`src/rtl/cblp_bram_pkg.sv`:
```
// rtl/cblp_bram_pkg.sv - shared widths, FSM states and request record for the CBLP BRAM arbiter
package cblp_bram_pkg;

    localparam int CBLP_DATA_W = 64;
    localparam int CBLP_ADDR_W = 14;
    localparam logic [CBLP_ADDR_W-1:0] CBLP_MAX_ADDR = 14'h3FFE;

    typedef enum logic [2:0] {
        IDLE,
        CHECK,
        ACCESS,
        DONE,
        GAP
    } arb_state_t;

    typedef struct packed {
        logic                   we;
        logic [CBLP_ADDR_W-1:0] addr;
        logic [CBLP_DATA_W-1:0] wdata;
    } bram_req_t;

endpackage

```
`src/rtl/cblp_rr_arb2.sv`:
```
// rtl/cblp_rr_arb2.sv - two-way grant; round-robin, or fixed port-0 priority with CBLP_BRAM_ARB_FIXED_PRIO_EN
module cblp_rr_arb2 (
    input  logic       clk,
    input  logic       rst,
    input  logic [1:0] req,
    input  logic       advance,
    output logic [1:0] grant
);

`ifdef CBLP_BRAM_ARB_FIXED_PRIO_EN
    always_comb begin
        grant = 2'b00;
        if (req[0])
            grant = 2'b01;
        else if (req[1])
            grant = 2'b10;
    end
`else
    logic ptr;

    // ptr names the port that wins a tie; it flips after every grant, rejected ones included
    always_comb begin
        grant = req;
        if (req == 2'b11)
            grant = ptr ? 2'b10 : 2'b01;
    end

    always_ff @(posedge clk) begin
        if (rst)
            ptr <= 1'b0;
        else if (advance && (req != 2'b00))
            ptr <= ~ptr;
    end
`endif

endmodule

```
`src/rtl/cblp_bram_arbiter.sv`:
```
// rtl/cblp_bram_arbiter.sv - two-port arbiter sequencing timed cs/wbit windows onto one BRAM
// CBLP_BRAM_ARB_FIXED_PRIO_EN selects fixed port-0 priority instead of round-robin.
module cblp_bram_arbiter
    import cblp_bram_pkg::*;
#(
    parameter int                DATA_W        = CBLP_DATA_W,
    parameter int                ADDR_W        = CBLP_ADDR_W,
    parameter logic [ADDR_W-1:0] MAX_ADDR      = CBLP_MAX_ADDR,
    parameter int                ACCESS_CYCLES = 4,
    parameter int                GAP_CYCLES    = 5
) (
    input  logic              clk,
    input  logic              rst,
    input  logic [1:0]        req_valid,
    output logic [1:0]        req_ready,
    input  logic [1:0]        req_we,
    input  logic [ADDR_W-1:0] req_addr0,
    input  logic [ADDR_W-1:0] req_addr1,
    input  logic [DATA_W-1:0] req_wdata0,
    input  logic [DATA_W-1:0] req_wdata1,
    output logic [1:0]        rsp_valid,
    output logic              rsp_err,
    output logic [DATA_W-1:0] rsp_rdata,
    output logic              bram_cs,
    output logic              bram_wbit,
    output logic [ADDR_W-1:0] bram_addr,
    output logic [DATA_W-1:0] bram_wdata,
    input  logic [DATA_W-1:0] bram_rdata
);

    arb_state_t state;
    bram_req_t  req_in;
    bram_req_t  req_q;
    logic [1:0] grant;
    logic       win;
    logic       port_q;
    logic [7:0] cnt;

    cblp_rr_arb2 u_arb (
        .clk     (clk),
        .rst     (rst),
        .req     (req_valid),
        .advance (state == IDLE),
        .grant   (grant)
    );

    assign win       = grant[1];
    assign req_ready = (state == IDLE && !rst) ? grant : 2'b00;

    always_comb begin
        req_in.we    = win ? req_we[1]  : req_we[0];
        req_in.addr  = win ? req_addr1  : req_addr0;
        req_in.wdata = win ? req_wdata1 : req_wdata0;
    end

    // The range check is made on the grant edge so a rejection answers during CHECK.
    always_ff @(posedge clk) begin
        if (rst) begin
            state      <= IDLE;
            req_q      <= '0;
            port_q     <= 1'b0;
            cnt        <= '0;
            rsp_valid  <= 2'b00;
            rsp_err    <= 1'b0;
            rsp_rdata  <= '0;
            bram_cs    <= 1'b0;
            bram_wbit  <= 1'b0;
            bram_addr  <= '0;
            bram_wdata <= '0;
        end else begin
            case (state)
                IDLE: begin
                    if (req_valid != 2'b00) begin
                        req_q  <= req_in;
                        port_q <= win;
                        if (req_in.addr > MAX_ADDR) begin
                            rsp_valid <= grant;
                            rsp_err   <= 1'b1;
                        end
                        state <= CHECK;
                    end
                end
                CHECK: begin
                    cnt <= 8'd1;
                    if (rsp_err) begin
                        rsp_valid <= 2'b00;
                        rsp_err   <= 1'b0;
                        state     <= GAP;
                    end else begin
                        bram_addr  <= req_q.addr;
                        bram_wdata <= req_q.wdata;
                        bram_cs    <= 1'b1;
                        bram_wbit  <= req_q.we;
                        state      <= ACCESS;
                    end
                end
                ACCESS: begin
                    if (cnt == 8'(ACCESS_CYCLES)) begin
                        rsp_rdata <= bram_rdata;
                        bram_cs   <= 1'b0;
                        bram_wbit <= 1'b0;
                        rsp_valid <= port_q ? 2'b10 : 2'b01;
                        rsp_err   <= 1'b0;
                        state     <= DONE;
                    end else begin
                        cnt <= cnt + 8'd1;
                    end
                end
                DONE: begin
                    rsp_valid <= 2'b00;
                    cnt       <= 8'd1;
                    state     <= GAP;
                end
                GAP: begin
                    if (cnt == 8'(GAP_CYCLES))
                        state <= IDLE;
                    else
                        cnt <= cnt + 8'd1;
                end
                default: state <= IDLE;
            endcase
        end
    end

endmodule

```
`config.mk`:
```
export PLATFORM = ihp-sg13g2
export DESIGN_NAME = cblp_bram_arbiter
export DESIGN_NICKNAME = d
export VERILOG_FILES = /design/src/rtl/cblp_bram_pkg.sv /design/src/rtl/cblp_rr_arb2.sv /design/src/rtl/cblp_bram_arbiter.sv
export SDC_FILE = /design/constraint.sdc
export NUM_CORES = 1
export LEC_CHECK = 0
export BUFFER_PORTS_ARGS = -buffer_cell sg13g2_buf_2
export CAP_MARGIN = 5
export CORE_MARGIN = 20
export CORE_UTILIZATION = 57
export CTS_CLUSTER_SIZE = 7
export DETAILED_ROUTE_END_ITERATION = 12
export GPL_ROUTABILITY_DRIVEN = 0
export GPL_TIMING_DRIVEN = 0
export PLACE_DENSITY = 0.88
export SETUP_SLACK_MARGIN = 0.05
export SLEW_MARGIN = 10
export SYNTH_ARGS = -nofsm -noshare
export SYNTH_HDL_FRONTEND = slang
export SYNTH_SLANG_ARGS = --single-unit
```
`constraint.sdc`:
```
create_clock -name clk -period 3.4 [get_ports clk]
set_clock_uncertainty 0.05 [all_clocks]
set_input_delay 0.51 -clock clk [delete_from_list [all_inputs] [get_ports clk]]
set_output_delay 0.51 -clock clk [all_outputs]
set_load 0.02 [all_outputs]
```
==> results.tsv, run 1 <==
stage	metric	value	unit
hold_path	Min-Delay Path Class	register to register	
finish	register area	0.0117	mm²
global_routing	GR Util Metal3	20.2	%
finish	multi-input combinational cell area	0.00780	mm²
critical_path	WP data arrival	1370	ps
logic_synthesis	Syn Area/Cell	17.1	µm²
sta	Final TNS setup	0	ps
power	PD cells	291	mW/mm²
clock_network	Skew-Pair Late Insertion Delay	300	ps
finish	proportion of layout cells with a drive suffix above 1	25.1	%
clock_network	Post-CTS Setup Inserts	0	
global_routing	initial antenna violation count	0	
finish	FILL cells	1368	
critical_path	Crit. End Element	primary output	
clock_network	CTS Root Cell	buf_8	
critical_path	Worst EP required	2840	ps
die	Initial Util	58.6	%
logic_synthesis	synth top area cells	dfrbpq_1 (57%), nand2_1 (10%), mux2_1 (7.3%), a21oi_1 (6.7%), nor2_1 (6.2%)	
finish	nets	2169	
die	num rows	49	
sta	fin crit share	56.8	%
critical_path	r2r setup slk	1560	ps
sta	max-fanout violation count	0	
sta	Slew Limit Fails	0	
clock_network	Sink Count	239	
global_routing	GR Overflow Total	0	
power	NetSw	1.64	mW
critical_path	critical path class	input pin to primary output	
sta	final hold violation count	0	
finish	fin util	80.8	%
sta	Final Setup Violations	0	
logic_synthesis	Synth top area share	56.9	%
detailed_routing	Via Count	10506	
finish	most common cell after layout, fill and taps aside	buf_2	
place	hpwl dp	43.1	mm
global_routing	GRT Max-Usage Layer	Metal2	
global_routing	grt Metal4 use	0.351	%
critical_path	Max FO, Critical Path	8	
detailed_routing	DR WL/cell	27.1	µm
logic_synthesis	post-synthesis cell count	1203	
detailed_routing	post-DR vias/cell	5.39	
logic_synthesis	Seq/Total Area, Yosys	56.9	%
clock_network	H-tree levels	3	
power	static leakage	633	nW
clock_network	maximum root-to-sink buffer count	3	
die	core area	0.0351	mm²
logic_synthesis	cell taking the most area after synthesis	dfrbpq_1	
global_routing	largest net degree at the start of global routing	11	
detailed_routing	Post-DRT Antenna Nets	0	
power	Sw Ratio	19.9	%
global_routing	vias in the first global route	10846	
die	tap cells	0	
global_routing	Metal2 Usage GRT	32.8	%
finish	diodes inserted	0	
clock_network	Worst-path clk slew	20	ps
sta	FMAX	518	MHz
power	internal power	6.61	mW
logic_synthesis	number of synthesized register bits	239	
detailed_routing	Post-route DRC	0	
die	Die X	230	µm
clock_network	post-CTS sizing	0	
sta	RSZ-0062 raised after global routing	false	
logic_synthesis	Yosys warning count	1	
status	status	finished clean	
job	MaxCap Viol Count	0	
detailed_routing	DR iter-0 viols	568	
sta	minimum clock period	1930	ps
place	DP Area	0.0263	mm²
logic_synthesis	count of different cell masters after synthesis	34	
clock_network	Num CTS Buffers	44	
finish	Final Cell Area	0.0284	mm²
power	sequential power share	52.1	%
finish	commonest cells after routing, fill and taps aside	buf_2 (413), nand2_1 (295), dfrbpq_1 (239), tiehi (239), nor2_1 (176)	
sta	Slew @ Worst Pin	337	ps
die	io pins	375	
sta	Worst Hold Slack	241	ps
global_routing	first-pass GRT wire length	78.4	mm
power	peak supply drop	7.08	mV
clock_network	CTS tree	done	
detailed_routing	router iterations before antenna repair	5	
die	Die Ht	230	µm
finish	P&R area growth vs syn	37.9	%
logic_synthesis	cell area after synthesis	0.0206	mm²
detailed_routing	drt total wl	52.9	mm
clock_network	hold buffers post-CTS	0	
die	die area	0.0529	mm²
power	combinational fraction of design power	13.8	%
global_routing	Total GRT Usage	13.0	%
critical_path	Worst Setup Start Kind	input pin	
place	Port Buf Inserts	372	
sta	Slew headroom	86.6	%
power	power share of the clock group	34.1	%
-- final timing paths --
| kind | from | to | cells past startpoint |
|---|---|---|---|
| min reg2reg | req_q[56]$_SDFFE_PP0P_ | bram_wdata[56]$_SDFFE_PP0P_ | 2 |
| max reg2reg | state[2]$_SDFFE_PP0P_ | rsp_rdata[28]$_SDFFE_PP0P_ | 12 |
| min | req_q[56]$_SDFFE_PP0P_ | bram_wdata[56]$_SDFFE_PP0P_ | 2 |
| max | req_valid[0] | req_ready[1] | 7 |
-- synth_stat cells, drive strengths merged --
cell	number
nand2	295
dfrbpq	239
nor2	177
a21oi	154
buf	98
nor3	88
mux2	84
inv	8
nand4	8
o21ai	8
or2	6
nand3	5
nor2b	5
and2	4
or3	4
nand2b	3
nor4	3
xor2	3
a221oi	2
and3	2
or4	2
xnor2	2
a22oi	1
and4	1
tiehi	1
-- layer usage --
| metal | vias to the layer above | routed length [µm] |
|---|---|---|
| Metal5 | - | 0 |
| Metal4 | 0 | 1900 |
| Metal3 | 264 | 23600 |
| Metal2 | 4818 | 27400 |
| Metal1 | 5424 | - |
-- cell type report --
| cell class | instances | area share [%] |
|---|---|---|
| plain buffers | 98 | 3.58 |
| multi-input cells | 857 | 27.5 |
| clock buffers | 50 | 7.30 |
| repair buffers | 456 | 14.0 |
| tie cells | 239 | 6.11 |
| flip-flops and latches | 239 | 41.3 |
| clock inverters | 1 | 0.0192 |
| inverters | 8 | 0.166 |
-- kinds of logic (layout without fill, tap and decap cells) --
kind of cell    count (synthesis)  count (layout)  share of synthesized area (%)
xor+xnor                        5               5                          0.353
mux                            84              84                           7.41
buf+inv                       106             613                           5.17
other cells                     1             239                         0.0353
flops                         239             239                           56.9
compound gates                165             165                           7.36
simple gates                  603             603                           22.8
-- critical path, stage by stage --
cell	delay, ps
buf_2	70
nand2b_1	70
nand2_1	60
buf_2	150
buf_2	120
nor4_1	200
buf_2	180
-- power groups by stage --
stage                     Combinational, mW  Sequential (mW)  Clock, mW
after floorplan                       0.647             4.34          0
after global placement                 1.01             4.31          0
after detailed placement               1.11             4.32          0
after CTS                              1.12             4.30       2.83
after global routing                   1.25             4.32       2.93
final                                  1.14             4.30       2.82
-- stage by stage --
stage | std cells | setup WS (ps) | power, mW
after floorplan | 1441 | 1630 | 4.99
after global placement | 1813 | 1460 | 5.32
after detailed placement | 1896 | 1300 | 5.44
after CTS | 1947 | 1480 | 8.25
after global routing | 1948 | 1420 | 8.50
final | 1948 | 1470 | 8.25
-- state kept, by name, indices dropped and copies added, names as in the netlist, 2 cells and up --
register    count
req_q          79
bram_wdata     64
rsp_rdata      64
bram_addr      14
cnt             8
state           3
rsp_valid       2
(Power assumes the default switching activity.)
==> run 2, diff against run 1 <==
--- a/config.mk
+++ b/config.mk
@@ -8,12 +8,12 @@
 export BUFFER_PORTS_ARGS = -buffer_cell sg13g2_buf_2
 export CAP_MARGIN = 5
 export CORE_MARGIN = 20
-export CORE_UTILIZATION = 57
+export CORE_UTILIZATION = 47
 export CTS_CLUSTER_SIZE = 7
 export DETAILED_ROUTE_END_ITERATION = 12
 export GPL_ROUTABILITY_DRIVEN = 0
 export GPL_TIMING_DRIVEN = 0
-export PLACE_DENSITY = 0.88
+export PLACE_DENSITY = 0.78
 export SETUP_SLACK_MARGIN = 0.05
 export SLEW_MARGIN = 10
 export SYNTH_ARGS = -nofsm -noshare
==> constraint.sdc (replaced) <==
create_clock -name clk -period 1.7 [get_ports clk]
set_clock_uncertainty 0.05 [all_clocks]
set_input_delay 0.255 -clock clk [delete_from_list [all_inputs] [get_ports clk]]
set_output_delay 0.255 -clock clk [all_outputs]
set_load 0.02 [all_outputs]
==> results.tsv, run 2 (synthesis results as in run 1) <==
stage	metric	value	unit
die	die area	0.0621	mm²
hold_path	hold endpoint	rsp_rdata[55]$_SDFFE_PP0P_	
clock_network	H-tree levels	3	
sta	Final Setup Violations	0	
clock_network	Worst-path clk slew	20	ps
sta	Slew Limit Fails	0	
clock_network	hold buffers post-CTS	0	
sta	Final WS setup	162	ps
global_routing	largest net degree at the start of global routing	9	
status	status	finished clean	
die	tap cells	0	
clock_network	CTS Root Cell	buf_8	
global_routing	Total GRT Usage	11.1	%
finish	proportion of layout cells with a drive suffix above 1	26.8	%
finish	diodes inserted	0	
detailed_routing	Post-DRT Antenna Nets	0	
hold_path	worst hold path stage count	3	
finish	P&R area growth vs syn	38.5	%
critical_path	Max FO, Critical Path	8	
detailed_routing	Metal3 wire len	23.6	mm
detailed_routing	Via Count	10289	
sta	final hold violation count	0	
die	Die Ht	249	µm
global_routing	initial antenna violation count	0	
die	num rows	54	
place	DP Cell Count	1897	
sta	minimum clock period	1540	ps
clock_network	Skew-Pair Late Insertion Delay	300	ps
critical_path	Worst Setup Start Kind	register	
die	io pins	375	
detailed_routing	post-DR vias/cell	5.28	
power	static leakage	1050	nW
power	peak supply drop	15.8	mV
sta	FMAX	650	MHz
place	Port Buf Inserts	372	
global_routing	vias in the first global route	10897	
finish	Largest register FFs	79	
finish	nets	2171	
detailed_routing	max layer used	Metal4	
critical_path	r2r setup slk	160	ps
detailed_routing	Metal4 WL	1.01	mm
place	Place WS	-210	ps
hold_path	Min-Delay Path Class	input pin to register	
critical_path	WP data arrival	1660	ps
detailed_routing	Metal2 wire length	28.6	mm
power	PD cells	581	mW/mm²
hold_path	worst hold start	bram_rdata[55]	
critical_path	Crit. End Element	register	
power	Final Power	16.5	mW
finish	most common cell after layout, fill and taps aside	buf_2	
finish	FILL cells	2167	
clock_network	Sink Count	239	
sta	Slew headroom	87.8	%
critical_path	reg-to-reg endpoint	rsp_rdata[36]$_SDFFE_PP0P_	
finish	Biggest register	req_q	
die	Initial Util	48.3	%
sta	RSZ-0062 raised after global routing	true	
critical_path	worst r2r src	state[0]$_SDFFE_PP0P_	
die	Die X	249	µm
detailed_routing	DR WL/cell	27.3	µm
place	DP Area	0.0263	mm²
sta	max-fanout violation count	0	
clock_network	Num CTS Buffers	44	
sta	Slew @ Worst Pin	307	ps
finish	commonest cells after routing, fill and taps aside	buf_2 (436), nand2_1 (295), dfrbpq_1 (239), tiehi (239), nor2_1 (176)	
clock_network	maximum root-to-sink buffer count	3	
detailed_routing	DR iter-0 viols	512	
detailed_routing	Post-route DRC	0	
critical_path	Worst EP required	1820	ps
finish	top flop regs	req_q (79), bram_wdata (64), rsp_rdata (64)	
clock_network	CTS tree	done	
place	hpwl dp	43.6	mm
sta	fin crit share	90.5	%
critical_path	R2R depth	12	
finish	Final Cell Area	0.0285	mm²
global_routing	GR Overflow Total	0	
global_routing	first-pass GRT wire length	79.0	mm
finish	fin cells	1950	
detailed_routing	drt total wl	53.3	mm
die	core area	0.0426	mm²
finish	fin util	66.9	%
detailed_routing	router iterations before antenna repair	4	
critical_path	critical path class	register to register	
job	MaxCap Viol Count	0	
-- run 2: cell count changes in the layout (fill, tap and decap cells not counted), sizes merged --
cell  before  now
buf      604  606
-- run 2: routing by layer --
layer	track usage [%]	vias up
Metal1	-	5426
Metal3	17.5	150
Metal4	0.113	0
Metal2	28.0	4713
Metal5	0	-
-- run 2: area by class of cell --
type / count / area, µm² / share of cell area, %
Sequential cell: 239 / 11700 / 41.1
Tie cell: 239 / 1730 / 6.09
Clock buffer: 50 / 2070 / 7.27
Clock inverter: 1 / 5.44 / 0.0191
Inverter: 8 / 47.2 / 0.166
Timing Repair Buffer: 458 / 4090 / 14.3
Buffer: 98 / 1030 / 3.63
Multi-Input combinational cell: 857 / 7810 / 27.4
-- run 2: worst max path at each step --
stage / from / endpoint / slack [ps] / depth (start not counted)
finish: state[0]$_SDFFE_PP0P_ / rsp_rdata[36]$_SDFFE_PP0P_ / 160 / 12
CTS: cnt[3]$_SDFFE_PP0P_ / rsp_rdata[47]$_SDFFE_PP0P_ / 50 / 11
detailed placement: rst / rsp_rdata[57]$_SDFFE_PP0P_ / -210 / 8
global route: state[2]$_SDFFE_PP0P_ / rsp_rdata[47]$_SDFFE_PP0P_ / 40 / 12
floorplan: req_valid[1] / port_q$_SDFFE_PP0P_ / 410 / 6
global placement: rst / rsp_rdata[57]$_SDFFE_PP0P_ / 140 / 5
-- run 2: worst max-delay path, stage by stage, from the launching register on --
cell and delay (ps):
dfrbpq_1 170, buf_4 110, or2_1 80, buf_2 110, or2_1 120, or2_1 100
buf_4 100, buf_16 70, buf_4 130, buf_8 100, buf_4 100, nand2_1 70
a21oi_1 90
-- run 2: through the flow --
step / hold slack, ps / TNS (ps)
2_1_floorplan: 224 / 0
3_3_place_gp: 229 / 0
3_5_place_dp: 232 / -8390
4_1_cts: 48.0 / 0
5_1_grt: 42.4 / 0
6_report: 76.3 / 0
-- run 2: what timing repair did --
action                                  4_1_cts  5_1_grt
pin swaps                                     0        1
setup buffers                                 0        2
endpoints found under the setup margin      141      154
gates cloned                                  0        0
gates resized for setup                      12       30
-- run 2: where the power goes --
group          internal [mW]  switching (mW)  total, mW
logic                  0.977            1.32       2.29
clock network           3.88            1.79       5.66
registers               8.39           0.194       8.59
==> run 3, diff against run 2 <==
--- a/config.mk
+++ b/config.mk
@@ -5,6 +5,7 @@
 export SDC_FILE = /design/constraint.sdc
 export NUM_CORES = 1
 export LEC_CHECK = 0
+export ABC_AREA = 1
 export BUFFER_PORTS_ARGS = -buffer_cell sg13g2_buf_2
 export CAP_MARGIN = 5
 export CORE_MARGIN = 20
==> results.tsv, run 3 <==
stage	metric	value	unit
finish	register area	0.0117	mm²
die	num rows	53	
sta	FMAX	620	MHz
power	internal power	16.0	mW
clock_network	Worst-path clk slew	20	ps
logic_synthesis	count of different cell masters after synthesis	27	
finish	Final Cell Area	0.0283	mm²
logic_synthesis	Synth top area share	58.6	%
power	Sw Ratio	26.8	%
hold_path	Min-Delay Path Class	input pin to register	
clock_network	H-tree levels	3	
logic_synthesis	Yosys warning count	1	
sta	minimum clock period	1610	ps
sta	max-fanout violation count	0	
global_routing	initial antenna violation count	0	
clock_network	Num CTS Buffers	44	
hold_path	worst hold path stage count	3	
clock_network	Sink Count	239	
power	static leakage	999	nW
global_routing	Total GRT Usage	12.0	%
logic_synthesis	cell taking the most area after synthesis	dfrbpq_1	
global_routing	first-pass GRT wire length	83.0	mm
finish	top flop regs	req_q (79), bram_wdata (64), rsp_rdata (64)	
critical_path	max incr delay on CP	200	ps
finish	P&R area growth vs syn	41.9	%
detailed_routing	DR iter-0 viols	615	
logic_synthesis	cell area after synthesis	0.0200	mm²
critical_path	CP max stage cell	dfrbpq_1	
finish	commonest cells after routing, fill and taps aside	buf_2 (432), a21oi_1 (298), tiehi (239), dfrbpq_1 (237), o21ai_1 (227)	
critical_path	Max FO, Critical Path	5	
detailed_routing	drt total wl	56.9	mm
clock_network	CTS tree	done	
die	io pins	375	
power	power share of the clock group	26.0	%
critical_path	Crit. path cell count	12	
critical_path	Crit. End Element	register	
logic_synthesis	synth top area cells	dfrbpq_1 (59%), a21oi_1 (14%), o21ai_1 (10%), inv_1 (4.7%), nand2_1 (3.4%)	
place	DP Cell Count	1928	
critical_path	critical path class	register to register	
finish	multi-input combinational cell area	0.00647	mm²
logic_synthesis	post-synthesis cell count	1226	
critical_path	Worst Setup Start Kind	register	
detailed_routing	Post-route DRC	0	
sta	Slew Limit Fails	0	
die	Die Ht	246	µm
clock_network	maximum root-to-sink buffer count	3	
clock_network	hold buffers post-CTS	0	
sta	fin crit share	94.9	%
power	combinational fraction of design power	25.3	%
power	PD cells	770	mW/mm²
place	Port Buf Inserts	373	
sta	final hold violation count	0	
sta	Slew @ Worst Pin	255	ps
power	sequential power share	48.7	%
place	hpwl dp	46.2	mm
clock_network	CTS Root Cell	buf_8	
die	tap cells	0	
finish	diodes inserted	0	
detailed_routing	post-DR vias/cell	5.42	
finish	nets	2227	
die	die area	0.0606	mm²
die	Initial Util	48.4	%
critical_path	Worst EP required	1830	ps
power	NetSw	5.85	mW
finish	most common cell after layout, fill and taps aside	buf_2	
sta	Slew headroom	89.9	%
finish	proportion of layout cells with a drive suffix above 1	27.6	%
sta	Final Setup Violations	0	
global_routing	GR Overflow Total	0	
logic_synthesis	main flop type after synthesis	dfrbpq_1	
critical_path	Crit path buffers/inverters	4	
finish	Biggest register	req_q	
status	status	finished clean	
critical_path	critical path cell sequence	nor4_2 > nand3_1 > buf_1 > buf_1 > buf_1 > buf_1 > nand2_1 > o21ai_1 > nor2_2 > nand3_1 > nand2b_1 > nor2b_2	
sta	RSZ-0062 raised after global routing	true	
detailed_routing	Post-DRT Antenna Nets	0	
place	DP Area	0.0257	mm²
die	core area	0.0413	mm²
detailed_routing	Via Count	10863	
critical_path	CP delay by family, top	simple AND/OR/NAND/NOR gates	
job	MaxCap Viol Count	0	
global_routing	vias in the first global route	11209	
logic_synthesis	cell with the most instances after synthesis	a21oi_1	
critical_path	R2R depth	12	
logic_synthesis	Syn Area/Cell	16.3	µm²
logic_synthesis	number of synthesized register bits	239	
logic_synthesis	Seq/Total Area, Yosys	58.6	%
die	Die X	246	µm
logic_synthesis	top cells by count, synth	a21oi_1 (300), dfrbpq_1 (239), o21ai_1 (227)	
critical_path	WP data arrival	1740	ps
critical_path	cell repeated most along the worst path	buf_1	
detailed_routing	DR WL/cell	28.4	µm
finish	FILL cells	2038	
power	peak supply drop	17.6	mV
clock_network	Skew-Pair Late Insertion Delay	300	ps
finish	fin cells	2006	
finish	fin util	68.7	%
finish	Largest register FFs	79	
global_routing	largest net degree at the start of global routing	11	
detailed_routing	router iterations before antenna repair	5	
run 3: cell count changes in the layout (fill, tap and decap cells not counted), moves of 39 or more:
cell     before  now
mux2_1       83    0
buf_1        91  130
nand2_1     295   91
nor2_1      176   13
a21oi_1     153  298
o21ai_1       8  227
nor3_1       88    3
inv_1         7  172
run 3: per-stage QoR:
step | setup TNS (ps) | setup WS (ps) | hold slack (ps) | total power [mW]
final | 0 | 86.3 | 67.8 | 21.8
after global routing | 0 | 0.0380 | 30.8 | 22.7
after CTS | 0 | 42.5 | 40.3 | 21.6
after detailed placement | -40750 | -619 | 229 | 15.9
after global placement | 0 | 69.0 | 225 | 15.4
after floorplan | 0 | 440 | 226 | 13.5
run 3: layout make-up:
cell class              instances  share of cell area, %
repair buffers                491                   15.6
clock buffers                  50                   7.31
flip-flops and latches        239                   41.3
multi-input cells             717                   22.8
inverters                     174                   3.38
tie cells                     239                   6.12
plain buffers                  95                   3.34
clock inverters                 1                 0.0192
run 3: power groups by stage:
| stage | clock, mW | sequential [mW] | combinational (mW) |
|---|---|---|---|
| 2_1_floorplan | 0 | 11.0 | 2.53 |
| 3_3_place_gp | 0 | 10.6 | 4.77 |
| 3_5_place_dp | 0 | 10.7 | 5.17 |
| 4_1_cts | 5.71 | 10.6 | 5.29 |
| 5_1_grt | 5.90 | 10.8 | 6.04 |
| 6_report | 5.67 | 10.6 | 5.51 |
run 3: logic make-up (layout without fill, tap and decap cells):
kind of cell | Yosys count | in the layout | synth area share [%]
other | 1 | 239 | 0.0363
buffers and inverters | 269 | 811 | 9.17
AO/OA/AOI/OAI | 530 | 530 | 24.1
flip-flops | 239 | 239 | 58.6
AND/OR/NAND/NOR | 187 | 187 | 8.04
run 3: path summary, 6_finish.rpt:
path,startpoint,slack [ps],to
hold reg to reg,bram_wdata[16]$_SDFFE_PP0P_,230,bram_wdata[16]$_SDFFE_PP0P_
setup reg to reg,cnt[1]$_SDFFE_PP0P_,90,rsp_valid[0]$_SDFFE_PP0P_
setup / recovery,cnt[1]$_SDFFE_PP0P_,90,rsp_valid[0]$_SDFFE_PP0P_
hold / removal,bram_rdata[39],70,rsp_rdata[39]$_SDFFE_PP0P_
run 3: worst reg2reg max path, stage by stage (launching register included):
cell and delay, ps:
dfrbpq_1 200, nor4_2 180, nand3_1 160, buf_1 100, buf_1 70, buf_1 70, buf_1 70, nand2_1 40
o21ai_1 80, nor2_2 130, nand3_1 160, nand2b_1 80, nor2b_2 110
run 3: what timing repair did:
action,in CTS,in global routing
gates resized for setup,29,43
pin swaps,2,6
setup buffers,13,15
endpoints found under the setup margin,163,164
run 3: per-layer routing:
metal	up-vias	track usage, %	wire length [µm]
Metal3	306	19.3	25600
Metal1	5578	-	-
Metal2	4971	29.0	29000
Metal4	8	0.779	2250
Metal5	-	0	47
